**config.mk**
```make
export PLATFORM = asap7
export DESIGN_NAME = pwm_multi_flat
export DESIGN_NICKNAME = d
export VERILOG_FILES = /design/src/rtl/pwm_multi_if.sv /design/src/rtl/pwm_multi.sv /design/src/flat_wrapper.sv
export SDC_FILE = /design/constraint.sdc
export NUM_CORES = 1
export LEC_CHECK = 0
export BUFFER_PORTS_ARGS = -buffer_cell BUFx2_ASAP7_75t_R
export CORE_MARGIN = 1
export CORE_UTILIZATION = 60
export CORNER = WC
export DETAILED_ROUTE_END_ITERATION = 8
export PLACE_DENSITY_LB_ADDON = 0.12
export SYNTH_ARGS = -nofsm -noshare
export SYNTH_HDL_FRONTEND = slang
export SYNTH_SLANG_ARGS = --single-unit
```
**constraint.sdc**
```tcl
# times in ps, capacitances in fF
create_clock -name clk -period 1050 [get_ports clk]
set_clock_uncertainty 10 [all_clocks]
set_input_delay 105 -clock clk [delete_from_list [all_inputs] [get_ports clk]]
set_output_delay 105 -clock clk [all_outputs]
set_load 5 [all_outputs]
```
**src/rtl/pwm_multi_if.sv**
```systemverilog
// pwm_multi_if
//   Groups the run-control, configuration and PWM output signals of
//   pwm_multi into one bundle. The config source or control FSM uses the
//   master view. The PWM block uses the slave view.
//
//   Signals:
//     en          run enable (master -> slave)
//     cfg_we      config write strobe, one cycle per write (master -> slave)
//     cfg_sel     0 selects TOP, k selects the duty of channel k-1
//     cfg_data    write data, WIDTH bits
//     y           registered PWM outputs, N_CH bits (slave -> master)
//     cycle_start one-cycle pulse at the start of each period
//     upd_pending a shadow register holds a value not yet committed
interface pwm_multi_if #(
  parameter int unsigned N_CH  = 4,
  parameter int unsigned WIDTH = 8
);
  localparam int unsigned SEL_W = $clog2(N_CH + 1);

  logic              en;
  logic              cfg_we;
  logic [SEL_W-1:0]  cfg_sel;
  logic [WIDTH-1:0]  cfg_data;
  logic [N_CH-1:0]   y;
  logic              cycle_start;
  logic              upd_pending;

  modport master (
    output en, cfg_we, cfg_sel, cfg_data,
    input  y, cycle_start, upd_pending
  );

  modport slave (
    input  en, cfg_we, cfg_sel, cfg_data,
    output y, cycle_start, upd_pending
  );
endinterface

```
**src/rtl/pwm_multi.sv**
```systemverilog
// pwm_multi
//   N-channel PWM generator. All channels share one free-running period
//   counter. The period (TOP) and the per-channel duty values are written
//   into shadow registers. They are copied into the active registers at the
//   period boundary, or on any cycle with en low. Every channel switches in
//   the same cycle, so a single period never mixes old and new settings.
//
//   Ports:
//     clk   system clock, rising edge
//     rst   synchronous, active-high reset
//     bus   pwm_multi_if.slave (en, cfg_we/cfg_sel/cfg_data in;
//           y, cycle_start, upd_pending out, all registered)
//
//   Build option:
//     PWM_CENTER_EN  when defined, the counter runs up/down
//                    (0,1..TOP,TOP-1..1,0...). Pulses are then centred on
//                    cnt==0, and commits happen at cnt==0 on the down-count.
//                    When undefined, the counter is an edge-aligned
//                    up-counter with a period of TOP+1 clocks.
module pwm_multi #(
  parameter int unsigned N_CH    = 4,
  parameter int unsigned WIDTH   = 8,
  parameter int unsigned DEF_TOP = 9
) (
  input logic        clk,
  input logic        rst,
  pwm_multi_if.slave bus
);
  localparam int unsigned     SEL_W   = $clog2(N_CH + 1);
  localparam logic [SEL_W-1:0] MAX_SEL = SEL_W'(N_CH);
  localparam logic [WIDTH-1:0] TOP_RST = WIDTH'(DEF_TOP);
  localparam logic [WIDTH-1:0] ONE     = WIDTH'(1);

  logic [WIDTH-1:0]            cnt_q, cnt_d;
  logic [WIDTH-1:0]            top_act_q, top_act_d;
  logic [WIDTH-1:0]            top_sh_q, top_sh_d;
  logic [N_CH-1:0][WIDTH-1:0]  duty_act_q, duty_act_d;
  logic [N_CH-1:0][WIDTH-1:0]  duty_sh_q, duty_sh_d;
  logic [N_CH-1:0]             y_q, y_d;
  logic                        cycle_start_q, cycle_start_d;
  logic                        upd_pending_q, upd_pending_d;
  logic                        commit;
  logic                        wr_valid;

`ifdef PWM_CENTER_EN
  typedef enum logic {DIR_UP, DIR_DOWN} dir_e;
  dir_e dir_q, dir_d;
`endif

  // Period counter and commit trigger. A disabled block parks the counter
  // at 0 and commits every cycle, so a restart always begins a full period
  // with the latest settings. The centre-aligned counter rests "down" at 0.
  // Reaching 0 on the way down is therefore both the commit point and the
  // turn-around point. The restart value comes from the TOP being committed,
  // so a new TOP of 0 keeps the counter at 0.
  always_comb begin
    cnt_d  = cnt_q;
    commit = 1'b0;
`ifdef PWM_CENTER_EN
    dir_d  = dir_q;
`endif
    if (!bus.en) begin
      cnt_d  = '0;
      commit = 1'b1;
`ifdef PWM_CENTER_EN
      dir_d  = DIR_DOWN;
`endif
    end else begin
`ifdef PWM_CENTER_EN
      if (dir_q == DIR_UP) begin
        if (cnt_q == top_act_q) begin
          cnt_d = (top_act_q == '0) ? '0 : cnt_q - ONE;
          dir_d = DIR_DOWN;
        end else begin
          cnt_d = cnt_q + ONE;
        end
      end else begin
        if (cnt_q == '0) begin
          commit = 1'b1;
          if (top_sh_q != '0) begin
            cnt_d = ONE;
            dir_d = DIR_UP;
          end
        end else begin
          cnt_d = cnt_q - ONE;
        end
      end
`else
      if (cnt_q == top_act_q) begin
        cnt_d  = '0;
        commit = 1'b1;
      end else begin
        cnt_d  = cnt_q + ONE;
      end
`endif
    end
  end

  // Shadow writes and the active-register commit. A commit copies the
  // pre-write shadow contents. A write in the same cycle therefore waits
  // in the shadow for the next boundary and keeps upd_pending set.
  // Selects beyond the last channel are dropped and change no state.
  always_comb begin
    wr_valid  = bus.cfg_we && (bus.cfg_sel <= MAX_SEL);
    top_sh_d  = top_sh_q;
    duty_sh_d = duty_sh_q;
    if (wr_valid) begin
      if (bus.cfg_sel == '0) begin
        top_sh_d = bus.cfg_data;
      end
      for (int i = 0; i < int'(N_CH); i++) begin
        if (bus.cfg_sel == SEL_W'(i + 1)) begin
          duty_sh_d[i] = bus.cfg_data;
        end
      end
    end
    top_act_d  = commit ? top_sh_q  : top_act_q;
    duty_act_d = commit ? duty_sh_q : duty_act_q;
    if (wr_valid) begin
      upd_pending_d = 1'b1;
    end else if (commit) begin
      upd_pending_d = 1'b0;
    end else begin
      upd_pending_d = upd_pending_q;
    end
  end

  // Output compare. The outputs follow the counter by one clock.
  // A duty above TOP never fails the compare, so the channel stays high.
  always_comb begin
    y_d = '0;
    for (int i = 0; i < int'(N_CH); i++) begin
      y_d[i] = bus.en && (cnt_q < duty_act_q[i]);
    end
    cycle_start_d = bus.en && (cnt_q == '0);
  end

  // State registers. Reset restores the default period and zero duty on
  // the next edge, so no partial pulse survives.
  always_ff @(posedge clk) begin
    if (rst) begin
      cnt_q         <= '0;
      top_act_q     <= TOP_RST;
      top_sh_q      <= TOP_RST;
      duty_act_q    <= '0;
      duty_sh_q     <= '0;
      y_q           <= '0;
      cycle_start_q <= 1'b0;
      upd_pending_q <= 1'b0;
`ifdef PWM_CENTER_EN
      dir_q         <= DIR_DOWN;
`endif
    end else begin
      cnt_q         <= cnt_d;
      top_act_q     <= top_act_d;
      top_sh_q      <= top_sh_d;
      duty_act_q    <= duty_act_d;
      duty_sh_q     <= duty_sh_d;
      y_q           <= y_d;
      cycle_start_q <= cycle_start_d;
      upd_pending_q <= upd_pending_d;
`ifdef PWM_CENTER_EN
      dir_q         <= dir_d;
`endif
    end
  end

  assign bus.y           = y_q;
  assign bus.cycle_start = cycle_start_q;
  assign bus.upd_pending = upd_pending_q;

endmodule

```
**src/flat_wrapper.sv**
```systemverilog
// flat-port wrapper written by rule: the top's interface ports become plain ports
module pwm_multi_flat 
#(
  parameter int unsigned N_CH    = 4,
  parameter int unsigned WIDTH   = 8,
  parameter int unsigned DEF_TOP = 9
)
  (clk, rst, bus_en, bus_cfg_we, bus_cfg_sel, bus_cfg_data, bus_y, bus_cycle_start, bus_upd_pending);
  pwm_multi_if #(.N_CH(N_CH), .WIDTH(WIDTH)) bus_i ();
  input logic clk;
  input logic rst;
  input wire logic [$bits(bus_i.en)-1:0] bus_en;
  input wire logic [$bits(bus_i.cfg_we)-1:0] bus_cfg_we;
  input wire logic [$bits(bus_i.cfg_sel)-1:0] bus_cfg_sel;
  input wire logic [$bits(bus_i.cfg_data)-1:0] bus_cfg_data;
  output wire logic [$bits(bus_i.y)-1:0] bus_y;
  output wire logic [$bits(bus_i.cycle_start)-1:0] bus_cycle_start;
  output wire logic [$bits(bus_i.upd_pending)-1:0] bus_upd_pending;
  assign bus_i.en = bus_en;
  assign bus_i.cfg_we = bus_cfg_we;
  assign bus_i.cfg_sel = bus_cfg_sel;
  assign bus_i.cfg_data = bus_cfg_data;
  assign bus_y = bus_i.y;
  assign bus_cycle_start = bus_i.cycle_start;
  assign bus_upd_pending = bus_i.upd_pending;
  pwm_multi #(.N_CH(N_CH), .WIDTH(WIDTH), .DEF_TOP(DEF_TOP)) u_core (.clk(clk), .rst(rst), .bus(bus_i));
endmodule
```
**asap7_excerpts/config.mk**
```make
# Excerpt of asap7/config.mk
# A value set with ?= is a default, which the design's own settings replace.
export DONT_USE_CELLS          = *x1p*_ASAP7* *xp*_ASAP7*
export DONT_USE_CELLS          += SDF* ICG*
export IO_PLACER_H             ?= M4
export IO_PLACER_V             ?= M5
export PLACE_DENSITY ?= 0.60
export MIN_ROUTING_LAYER       ?= M2
export MIN_CLK_ROUTING_LAYER   ?= M4
export MAX_ROUTING_LAYER       ?= M7
```
**asap7_excerpts/tech.lef**
```lef
# Excerpt of asap7/lef/asap7_tech_1x_201209.lef
LAYER M2
  TYPE ROUTING ;
  DIRECTION HORIZONTAL ;
  WIDTH 0.018 ;
  PITCH 0.045 0.036 ;
END M2
LAYER M3
  TYPE ROUTING ;
  DIRECTION VERTICAL ;
  PITCH 0.036 ;
  WIDTH 0.018 ;
END M3
LAYER M4
  TYPE ROUTING ;
  DIRECTION HORIZONTAL ;
  PITCH 0.048 ;
  WIDTH 0.024 ;
END M4
LAYER M5
  TYPE ROUTING ;
  DIRECTION VERTICAL ;
  PITCH 0.048 ;
  WIDTH 0.024 ;
END M5
LAYER M6
  TYPE ROUTING ;
  DIRECTION HORIZONTAL ;
  PITCH 0.064 ;
  WIDTH 0.032 ;
END M6
LAYER M7
  TYPE ROUTING ;
  DIRECTION VERTICAL ;
  PITCH 0.064 ;
  WIDTH 0.032 ;
  TYPE ROUTING ;
  DIRECTION VERTICAL ;
END M7
# Excerpt of asap7/lef/asap7sc7p5t_28_R_1x_220121a.lef
SITE asap7sc7p5t
  CLASS CORE ;
  SIZE 0.054 BY 0.270 ;
END asap7sc7p5t
```
**asap7_excerpts/setRC.tcl**
```tcl
# Excerpt of asap7/setRC.tcl
# kohm/um and fF/um, for estimates until the routed wires are extracted.
set_layer_rc -layer M2 -resistance 4.62311E-02 -capacitance 1.84542E-01
set_layer_rc -layer M3 -resistance 3.63251E-02 -capacitance 1.53955E-01
set_layer_rc -layer M4 -resistance 2.03083E-02 -capacitance 1.89434E-01
set_layer_rc -layer M5 -resistance 1.93005E-02 -capacitance 1.71593E-01
set_layer_rc -layer M6 -resistance 1.18619E-02 -capacitance 1.76146E-01
set_layer_rc -layer M7 -resistance 1.25311E-02 -capacitance 1.47030E-01
set_wire_rc -signal -resistance 3.23151E-02 -capacitance 1.73323E-01
set_wire_rc -clock -resistance 5.13971E-02 -capacitance 1.44549E-01
```
**asap7_excerpts/cells.lib**
```liberty
/* Parts of the Liberty data used for synthesis and timing (excerpt, values as in the source). It
   holds, for a selection of cell families, the type with the most total area after synthesis of the
   first run. Some cells of the worst setup path after synthesis of the first run are included. Some
   of that path's arcs have their delay table, with only the index points near the path's slews and
   loads. Units and nominal conditions, the same in each file, are given once. Everything else is
   left out. */
/* asap7/lib/NLDM/asap7sc7p5t_INVBUF_RVT_SS_nldm_220122.lib.gz */
library (asap7sc7p5t_INVBUF_RVT_SS_nldm_211120) {
  delay_model : table_lookup;
  capacitive_load_unit (1,ff);
  leakage_power_unit : "1pW";
  time_unit : "1ps";
  voltage_unit : "1V";
  nom_temperature : 100;
  nom_voltage : 0.63;
  operating_conditions (PVT_0P63V_100C) {
    process : 1;
    temperature : 100;
    voltage : 0.63;
  }
  lu_table_template (delay_template_7x7_x1) {
    variable_1 : input_net_transition;
    variable_2 : total_output_net_capacitance;
  }
  cell (BUFx2_ASAP7_75t_R) {
    area : 0.0729;
    leakage_power () {
      value : 1885.9;
    }
    pin (Y) {
      direction : output;
      function : "A";
    }
    pin (A) {
      direction : input;
      capacitance : 0.5065;
    }
  }
  cell (BUFx6f_ASAP7_75t_R) {
    area : 0.1458;
    pin (Y) {
      direction : output;
      function : "A";
      timing () {
        related_pin : "A";
        timing_sense : positive_unate;
        timing_type : combinational;
        cell_fall (delay_template_7x7_x1) {
          index_1 ("20, 40, 80");
          index_2 ("5.76, 11.52");
          values ( \
            "32.1925, 37.8381", \
            "39.0962, 44.7122", \
            "49.4843, 55.4354" \
          );
        }
      }
    }
    pin (A) {
      direction : input;
      capacitance : 1.11924;
    }
  }
}
/* asap7/lib/NLDM/asap7sc7p5t_OA_RVT_SS_nldm_211120.lib.gz */
library (asap7sc7p5t_OA_RVT_SS_nldm_211120) {
  lu_table_template (delay_template_7x7_x1) {
    variable_1 : input_net_transition;
    variable_2 : total_output_net_capacitance;
  }
  cell (OA211x2_ASAP7_75t_R) {
    area : 0.11664;
    leakage_power () {
      value : 2244.72;
    }
    pin (Y) {
      direction : output;
      function : "(A1 * B * C) + (A2 * B * C)";
    }
    pin (A1) {
      direction : input;
      capacitance : 0.452518;
    }
    pin (A2) {
      direction : input;
      capacitance : 0.481403;
    }
    pin (B) {
      direction : input;
      capacitance : 0.364942;
    }
    pin (C) {
      direction : input;
      capacitance : 0.375156;
    }
  }
  cell (OAI21x1_ASAP7_75t_R) {
    area : 0.11664;
    pin (Y) {
      direction : output;
      function : "(!A1 * !A2) + (!B)";
      timing () {
        related_pin : "A1";
        timing_sense : negative_unate;
        timing_type : combinational;
        cell_rise (delay_template_7x7_x1) {
          index_1 ("10, 20, 40");
          index_2 ("2.88, 5.76, 11.52");
          values ( \
            "30.4519, 48.7132, 85.1922", \
            "33.5061, 51.8059, 88.3018", \
            "39.6214, 58.0573, 94.6198" \
          );
        }
      }
    }
    pin (A1) {
      direction : input;
      capacitance : 1.02824;
    }
    pin (A2) {
      direction : input;
      capacitance : 0.874367;
    }
    pin (B) {
      direction : input;
      capacitance : 1.16756;
    }
  }
}
/* asap7/lib/NLDM/asap7sc7p5t_SEQ_RVT_SS_nldm_220123.lib */
library (asap7sc7p5t_SEQ_RVT_SS_nldm_220123) {
  lu_table_template (delay_template_7x7) {
    variable_1 : input_net_transition;
    variable_2 : total_output_net_capacitance;
  }
  cell (DFFHQNx1_ASAP7_75t_R) {
    area : 0.2916;
    leakage_power () {
      value : 3148.24;
    }
    pin (QN) {
      direction : output;
      function : "IQN";
      timing () {
        related_pin : "CLK";
        timing_sense : non_unate;
        timing_type : rising_edge;
        cell_fall (delay_template_7x7) {
          index_1 ("5, 10");
          index_2 ("0.72, 1.44");
          values ( \
            "68.9433, 77.2515", \
            "70.7562, 79.0601" \
          );
        }
      }
    }
    pin (CLK) {
      direction : input;
      capacitance : 0.446638;
    }
    pin (D) {
      direction : input;
      capacitance : 0.524726;
    }
    ff (IQN,IQNN) {
      clocked_on : "CLK";
      next_state : "!D";
    }
  }
}
/* asap7/lib/NLDM/asap7sc7p5t_SIMPLE_RVT_SS_nldm_211120.lib.gz */
library (asap7sc7p5t_SIMPLE_RVT_SS_nldm_211120) {
  lu_table_template (delay_template_7x7_x1) {
    variable_1 : input_net_transition;
    variable_2 : total_output_net_capacitance;
  }
  cell (NAND2x1_ASAP7_75t_R) {
    area : 0.08748;
    leakage_power () {
      value : 1019.9;
    }
    pin (Y) {
      direction : output;
      function : "(!A) + (!B)";
    }
    pin (A) {
      direction : input;
      capacitance : 0.924899;
    }
    pin (B) {
      direction : input;
      capacitance : 0.924444;
    }
  }
  cell (OR4x1_ASAP7_75t_R) {
    area : 0.10206;
    pin (Y) {
      direction : output;
      function : "(A) + (B) + (C) + (D)";
      timing () {
        related_pin : "C";
        timing_sense : positive_unate;
        timing_type : combinational;
        cell_fall (delay_template_7x7_x1) {
          index_1 ("5, 10, 20");
          index_2 ("1.44, 2.88");
          values ( \
            "62.1563, 72.2673", \
            "63.1459, 73.2411", \
            "65.0076, 75.1061" \
          );
        }
      }
    }
    pin (A) {
      direction : input;
      capacitance : 0.553988;
    }
    pin (B) {
      direction : input;
      capacitance : 0.50988;
    }
    pin (C) {
      direction : input;
      capacitance : 0.505853;
    }
    pin (D) {
      direction : input;
      capacitance : 0.524946;
    }
  }
}
```
; ---- Cells and area after synthesis of the first run, for the excerpt's cell types
[synth_cell_usage]
columns = cell_type, n, area_um2
row1 = DFFHQNx1, 94, 27.410
row2 = OA211x2, 81, 9.448
row3 = NAND2x1, 94, 8.223
row4 = BUFx2, 74, 5.395
row5 = BUFx6f, 37, 5.395
row6 = OR4x1, 4, 0.408
row7 = OAI21x1, 2, 0.233
row8 = other types (22), 140, 12.758
row9 = all cells, 526, 69.270

; ---- Slew, load and delay along the worst setup path after synthesis of the first run
; OpenSTA, ideal clock, no wires.
[synth_path_start]
kind = register to register
launch_clock_arrival_ps = 0.0
[synth_arcs]
columns = cell_type, arc, edge_in_out, input_transition_ps, load_cap_fF, arc_delay_ps
row1 = DFFHQNx1, CLK->QN, rise->fall, 0.0, 1.12, 71.7
row2 = BUFx6f, A->Y, fall->fall, 35.8, 7.53, 39.4
row3 = XOR2x1, B->Y, fall->fall, 20.3, 0.51, 37.0
row4 = OR4x1, C->Y, fall->fall, 19.2, 2.04, 69.1
row5 = OAI21x1, A1->Y, fall->rise, 36.0, 4.88, 51.2
row6 = BUFx2, A->Y, rise->rise, 81.5, 4.87, 59.4
row7 = OA211x2, A2->Y, rise->rise, 41.8, 1.12, 46.9
row8 = BUFx6f, A->Y, rise->rise, 20.4, 0.52, 23.2
[synth_path_end]
arrival_time_ps = 397.7
required_time_ps = 1013.2
setup_slack_ps = 615.4

==> results of run 1 <==
-- area by class of cell --
type / instances / area share, %
sequential: 94 / 42.7
tap: 78 / 3.54
clock inverter: 1 / 0.114
clock buffer: 15 / 3.02
inverter: 57 / 3.90
timing repair buffer: 22 / 2.52
multi-input combinational: 262 / 44.2
-- kinds of logic (layout without fill, tap and decap cells) --
kind of cell / Yosys count / after routing / synth area share [%]
AOI/OAI and AO/OA: 120 / 120 / 21.2
xor gates and xnor gates: 14 / 14 / 3.26
adders and majority gates: 4 / 4 / 0.758
buffers and inverters: 170 / 95 / 19.4
DFF: 94 / 94 / 39.6
and+or+nand+nor: 124 / 124 / 15.8
-- registers in the layout, summed over array words and instances, names as in the netlist --
register and count:
u_core.duty_act_q 32, u_core.duty_sh_q 32, u_core.cnt_q 8, u_core.top_act_q 8, u_core.top_sh_q 8, u_core.bus.y 4
u_core.bus.cycle_start 1, u_core.bus.upd_pending 1
-- cells in the mapped netlist, drive strengths merged --
| cell type | instances | area share [%] |
|---|---|---|
| BUF | 113 | 16 |
| DFFHQN | 94 | 40 |
| NAND2 | 94 | 12 |
| OA211 | 81 | 14 |
| INV | 57 | 3.6 |
| XOR2 | 12 | 2.8 |
| AO22 | 11 | 2.1 |
| AND3 | 9 | 1.1 |
| OR3 | 7 | 0.88 |
| AOI22 | 6 | 1.3 |
| AO21 | 4 | 0.51 |
| AOI21 | 4 | 0.67 |
| MAJ | 4 | 0.76 |
| OR4 | 4 | 0.59 |
| AND2 | 3 | 0.38 |
| AO221 | 3 | 0.63 |
| AOI211 | 3 | 0.76 |
| OR2 | 3 | 0.38 |
| AND5 | 2 | 0.34 |
| NOR2 | 2 | 0.25 |
| OA21 | 2 | 0.29 |
| OA222 | 2 | 0.51 |
| OAI21 | 2 | 0.34 |
| XNOR2 | 2 | 0.46 |
| AO32 | 1 | 0.17 |
| AOI221 | 1 | 0.29 |
-- layer usage --
metal | routed length (µm) | vias to the layer above
M1 | - | 1521
M2 | 494 | 2095
M3 | 485 | 144
M4 | 64 | 25
M5 | 27 | 0
M6 | 0 | 0
M7 | 0 | -
-- worst register-to-register path, stage by stage, from the launching register on --
cell and delay, ps:
DFFHQNx1 151, XOR2x2 65, OR4x1 68, OAI21x1 24, BUFx3 115, OA211x2 115
-- where the power goes --
group / internal (mW) / leakage (nW) / switching (mW)
Combinational: 0.00932 / 441 / 0.00927
Clock: 0.0271 / 35.7 / 0.0265
Sequential: 0.0873 / 254 / 0.00264
Total: 0.124 / 730 / 0.0384
-- through the flow --
step                      instance area [µm²]  hold WS (ps)  cells
final                                    64.2          30.8    529
after global routing                     64.2          23.6    529
after CTS                                64.2          28.0    529
after detailed placement                 62.2          87.1    513
after global placement                   62.2          85.2    513
after floorplan                          69.3          89.4    526
-- final timing paths --
path / start / endpoint / slack, ps / depth (start not counted)
max: u_core.cnt_q[7] / u_core.duty_act_q[20] / 481 / 5
min: rst / u_core.top_sh_q[0] / 31 / 2
max reg2reg: u_core.cnt_q[7] / u_core.duty_act_q[20] / 481 / 5
min reg2reg: u_core.bus.upd_pending / u_core.bus.upd_pending / 87 / 2
==> out/results.tsv, run 1 <==
stage	metric	value	unit
global_routing	gr busiest metal	M2	
worst_setup_path	critical-path maximum fanout	60	
drt	Post-route DRC	0	
placed_design	DP Worst Slack	500	ps
cells_and_area	storage element area	27.4	µm²
drt	post-detailed-route count of antenna-violating nets	0	
global_routing	largest net degree at the start of global routing	61	
cts	Max Root-Sink Buffers	2	
synth	cell count after synthesis	526	
sta	setup TNS	0	ps
power	Leakage Power	730	nW
sta	Final Critical Period	569	ps
drt	routed via count	3785	
worst_setup_path	Worst path slowest cell	DFFHQNx1	
worst_setup_path	Critical Path AT	632	ps
run	Max Cap Viol	0	
cts	Post-CTS Hold Fix Bufs	0	
global_routing	M2 usage	20.9	%
drt	drt pass-1 iters	4	
worst_setup_path	CP endpoint kind	flip-flop	
synth	syn avg cell area	0.132	µm²
placed_design	Final GP Congestion	0.526	
synth	syn_nets	541	
power	Max IR drop VDD	1270	µV
synth	Yosys reg bits	94	
synth	synth warn	1	
cts	clk slew on worst S/H paths	39	ps
cells_and_area	n_diodes	0	
global_routing	global-route wire length before repair	1.70	mm
drt	mean routed wirelength per cell	2.03	µm
floorplanning	Die Y	12.7	µm
global_routing	M4 Track Usage GR	2.23	%
floorplanning	initial core utilization	61.5	%
status	status	complete, no violations	
synth	Synth cell types	29	
worst_setup_path	startpoint types	flip-flop	
floorplanning	core area	113	µm²
sta	post-route setup slack	481	ps
floorplanning	# rows	39	
floorplanning	number of top-level pins	21	
drt	DRT iter0 DRCs	142	
placed_design	DP HPWL	752	µm
global_routing	GR Util M3	14.8	%
cells_and_area	share of cells above drive strength 1	32.6	%
cts	CTS resizes	0	
floorplanning	Die ar.	162	µm²
worst_setup_path	CP top delay family	flip-flops	
cells_and_area	area grow syn2layout	-7.28	%
placed_design	port buffer count	20	
cells_and_area	Nets	461	
global_routing	total gr overflow	0	
floorplanning	die width	12.7	µm
sta	Least-Margin Pin Slew	277	ps
worst_setup_path	CP cell instances	XOR2x2, OR4x1, OAI21x1, BUFx3, OA211x2	
worst_setup_path	max incr delay on CP	151	ps
worst_hold_path	Hold Path Class	primary input to flip-flop	
sta	f_max	1760	MHz
worst_setup_path	Crit Path Class	flip-flop to flip-flop	
power	total power draw	163	µW
sta	period utilization	54.2	%
cells_and_area	Fillers	627	
synth	Cell Area, Synth	69.3	µm²
cts	CTS buffer count	9	
global_routing	Overall Global Routing Usage	8.25	%
sta	Fin. Hold Viols	0	
sta	Max transition margin	13.4	%
sta	RSZ-0062 raised after global routing	false	
worst_setup_path	crit path buf inv count	1	
global_routing	number of global-route vias before repair	3311	
cells_and_area	most frequent cells in the layout	NAND2x1 (94), DFFHQNx1 (94), OA211x2 (81)	
cells_and_area	Final Util	57.0	%
cells_and_area	area of the multi-input gates	28.4	µm²
power	Power Dens Cells	2540	nW/µm²
synth	register area share after synthesis	39.6	%
cts	CTS tree	done	
cts	clk sink count	94	
drt	final wirelength	1.07	mm
drt	vias per cell	7.16	
cts	H-tree depth	3	
cts	clk root buf	BUFx4	
cts	Post-CTS Repair Setup Buffers	0	
cts	latest clock arrival within the worst-skew pair	95	ps
sta	Setup violations, final	0	
sta	Max Slew Vio Count	0	
worst_setup_path	required time worst endpoint	1113	ps
Power figures use the tool's default switching activity.
==> inputs of run 2 (changes only) <==
==> constraint.sdc (replaced) <==
# times in ps, capacitances in fF
create_clock -name clk -period 554 [get_ports clk]
set_clock_uncertainty 10 [all_clocks]
set_input_delay 55.4 -clock clk [delete_from_list [all_inputs] [get_ports clk]]
set_output_delay 55.4 -clock clk [all_outputs]
set_load 5 [all_outputs]
==> out/results.tsv, run 2 (same netlist as run 1, synthesis figures left out) <==
stage	metric	value	unit	change
status	status	complete, no violations		
placed_design	DP HPWL	734	µm	-2.3%
sta	Final Critical Period	440	ps	-129 ps
cts	H-tree depth	3		unchanged
sta	f_max	2280	MHz	+29%
power	P_int	247	µW	+100%
global_routing	global-route wire length before repair	1.68	mm	-1.5%
cts	clk slew on worst S/H paths	40	ps	about the same
cts	Max Root-Sink Buffers	2		unchanged
drt	mean routed wirelength per cell	1.92	µm	-5.5%
drt	drt pass-1 iters	4		unchanged
placed_design	Final GP Congestion	0.552		+5.0%
global_routing	total gr overflow	0		unchanged
cells_and_area	Nets	473		+2.6%
floorplanning	number of top-level pins	21		unchanged
floorplanning	Die Y	12.7	µm	unchanged
power	Seq pwr share	53.1	%	-2.3 points
worst_setup_path	CP startpoint	u_core.top_act_q[5]		
cells_and_area	area grow syn2layout	-5.45	%	
power	Sw Ratio	22.7	%	-0.89 points
floorplanning	Die ar.	162	µm²	unchanged
sta	period utilization	79.3	%	+25 points
power	NetSw	72.8	µW	+89%
drt	vias per cell	6.97		-2.6%
cts	latest clock arrival within the worst-skew pair	95	ps	about the same
power	Power Dens Cells	4890	nW/µm²	+93%
sta	Least-Margin Pin Slew	235	ps	-42.4 ps
global_routing	number of global-route vias before repair	3386		+2.3%
floorplanning	die width	12.7	µm	unchanged
worst_setup_path	RR Startpoint	u_core.top_act_q[5]		
sta	setup TNS	0	ps	unchanged
floorplanning	# rows	39		unchanged
cts	CTS tree	done		
sta	Max Slew Vio Count	0		unchanged
floorplanning	core area	113	µm²	unchanged
worst_setup_path	critical-path maximum fanout	60		unchanged
worst_hold_path	Hold Path Class	primary input to flip-flop		
cts	clk sink count	94		unchanged
cts	clk root buf	BUFx4		
global_routing	largest net degree at the start of global routing	82		+34%
sta	Max transition margin	26.7	%	+13 points
cells_and_area	most frequent cells in the layout	NAND2x1 (94), DFFHQNx1 (94), OA211x2 (81)		
power	clock network power share	35.6	%	+2.6 points
cells_and_area	Largest regs	u_core.duty_act_q (32), u_core.duty_sh_q (32)		
cells_and_area	n_diodes	0		unchanged
run	Max Cap Viol	0		unchanged
drt	routed via count	3770		-0.40%
worst_setup_path	CP endpoint kind	flip-flop		
sta	RSZ-0062 raised after global routing	false		
drt	Post-route DRC	0		unchanged
cts	CTS buffer count	9		unchanged
sta	Fin. Hold Viols	0		unchanged
power	Leakage Power	755	nW	+3.5%
worst_setup_path	startpoint types	flip-flop		
sta	Setup violations, final	0		unchanged
cells_and_area	Final Util	58.2	%	+1.1 points
worst_setup_path	Crit Path Class	flip-flop to flip-flop		
placed_design	port buffer count	20		unchanged
drt	final wirelength	1.04	mm	-3.4%
power	Max IR drop VDD	2850	µV	+120%
cells_and_area	Fillers	607		-3.2%
drt	DRT iter0 DRCs	121		-15%
drt	routed length on M2	495	µm	+0.20%
worst_setup_path	Critical Path AT	520	ps	-112 ps
worst_setup_path	required time worst endpoint	634	ps	-479 ps
cells_and_area	share of cells above drive strength 1	34.3	%	+1.7 points
worst_hold_path	hold path start	bus_cfg_data[6]		
global_routing	Overall Global Routing Usage	8.00	%	-0.24 points
drt	post-detailed-route count of antenna-violating nets	0		unchanged
power	combinational power share	11.3	%	-0.4 points
drt	M3 WL post-DR	456	µm	-6.0%
drt	M4 Routed Length	62	µm	-3.1%
floorplanning	initial core utilization	61.5	%	unchanged
run 2: cell count changes in the layout (fill, tap and decap cells not counted):
cell and change:
INVx3 -1, BUFx6f +1, BUFx2 +12, BUFx4f -1, BUFx24 +1
run 2: worst max-delay path, cell delays in order (launching register included):
cell	delay [ps]
DFFHQNx1	94
XOR2x2	51
OR4x1	70
OAI21x1	26
BUFx6f	66
NAND2x1	33
OA211x2	62
run 2: stage by stage:
| stage | hold WS (ps) | power, mW | cell area, µm² | setup WS, ps | cells |
|---|---|---|---|---|---|
| floorplan | 54.2 | 0.217 | 69.3 | 119 | 526 |
| global placement | 85.0 | 0.212 | 62.9 | 129 | 521 |
| detailed placement | 85.3 | 0.212 | 62.9 | 128 | 521 |
| CTS | 3.06 | 0.321 | 65.3 | 122 | 539 |
| global route | 0.184 | 0.328 | 65.5 | 102 | 541 |
| finish | 5.80 | 0.321 | 65.5 | 114 | 541 |
run 2: path summary, 6_finish.rpt:
path,endpoint,depth (start not counted),slack [ps]
max,u_core.duty_act_q[15],6,114
min,u_core.duty_sh_q[14],2,6
max reg2reg,u_core.duty_act_q[15],6,114
min reg2reg,u_core.bus.upd_pending,2,86
run 2: routing by layer:
metal / track usage [%] / vias to the layer above / part of all wire [%]
M7: 0 / - / 0
M6: 0 / 0 / 0
M5: 2.33 / 0 / 2.1
M4: 2.16 / 21 / 6.0
M3: 13.9 / 144 / 44
M2: 21.2 / 2061 / 48
M1: - / 1544 / -
run 2: power by group through the flow:
stage          Sequential, mW  Clock, mW  Combinational, mW
2_1_floorplan           0.176          0             0.0413
3_3_place_gp            0.177          0             0.0355
3_5_place_dp            0.177          0             0.0357
4_1_cts                 0.170      0.115             0.0360
5_1_grt                 0.171      0.119             0.0381
6_report                0.170      0.114             0.0361
run 2: timing repair:
action / in CTS / in global routing
endpoints found under the hold margin: 3 / 7
hold buffers: 2 / 2
gates resized for setup: 0 / 0
setup buffers: 0 / 0
run 2: area by class of cell:
cell class	instances	area (µm²)	share of cell area, %
Multi-Input combinational cell	262	28.4	43.4
Sequential cell	94	27.4	41.9
Timing Repair Buffer	34	2.57	3.92
Inverter	57	2.51	3.83
Clock buffer	16	2.33	3.56
Tap cell	78	2.27	3.47
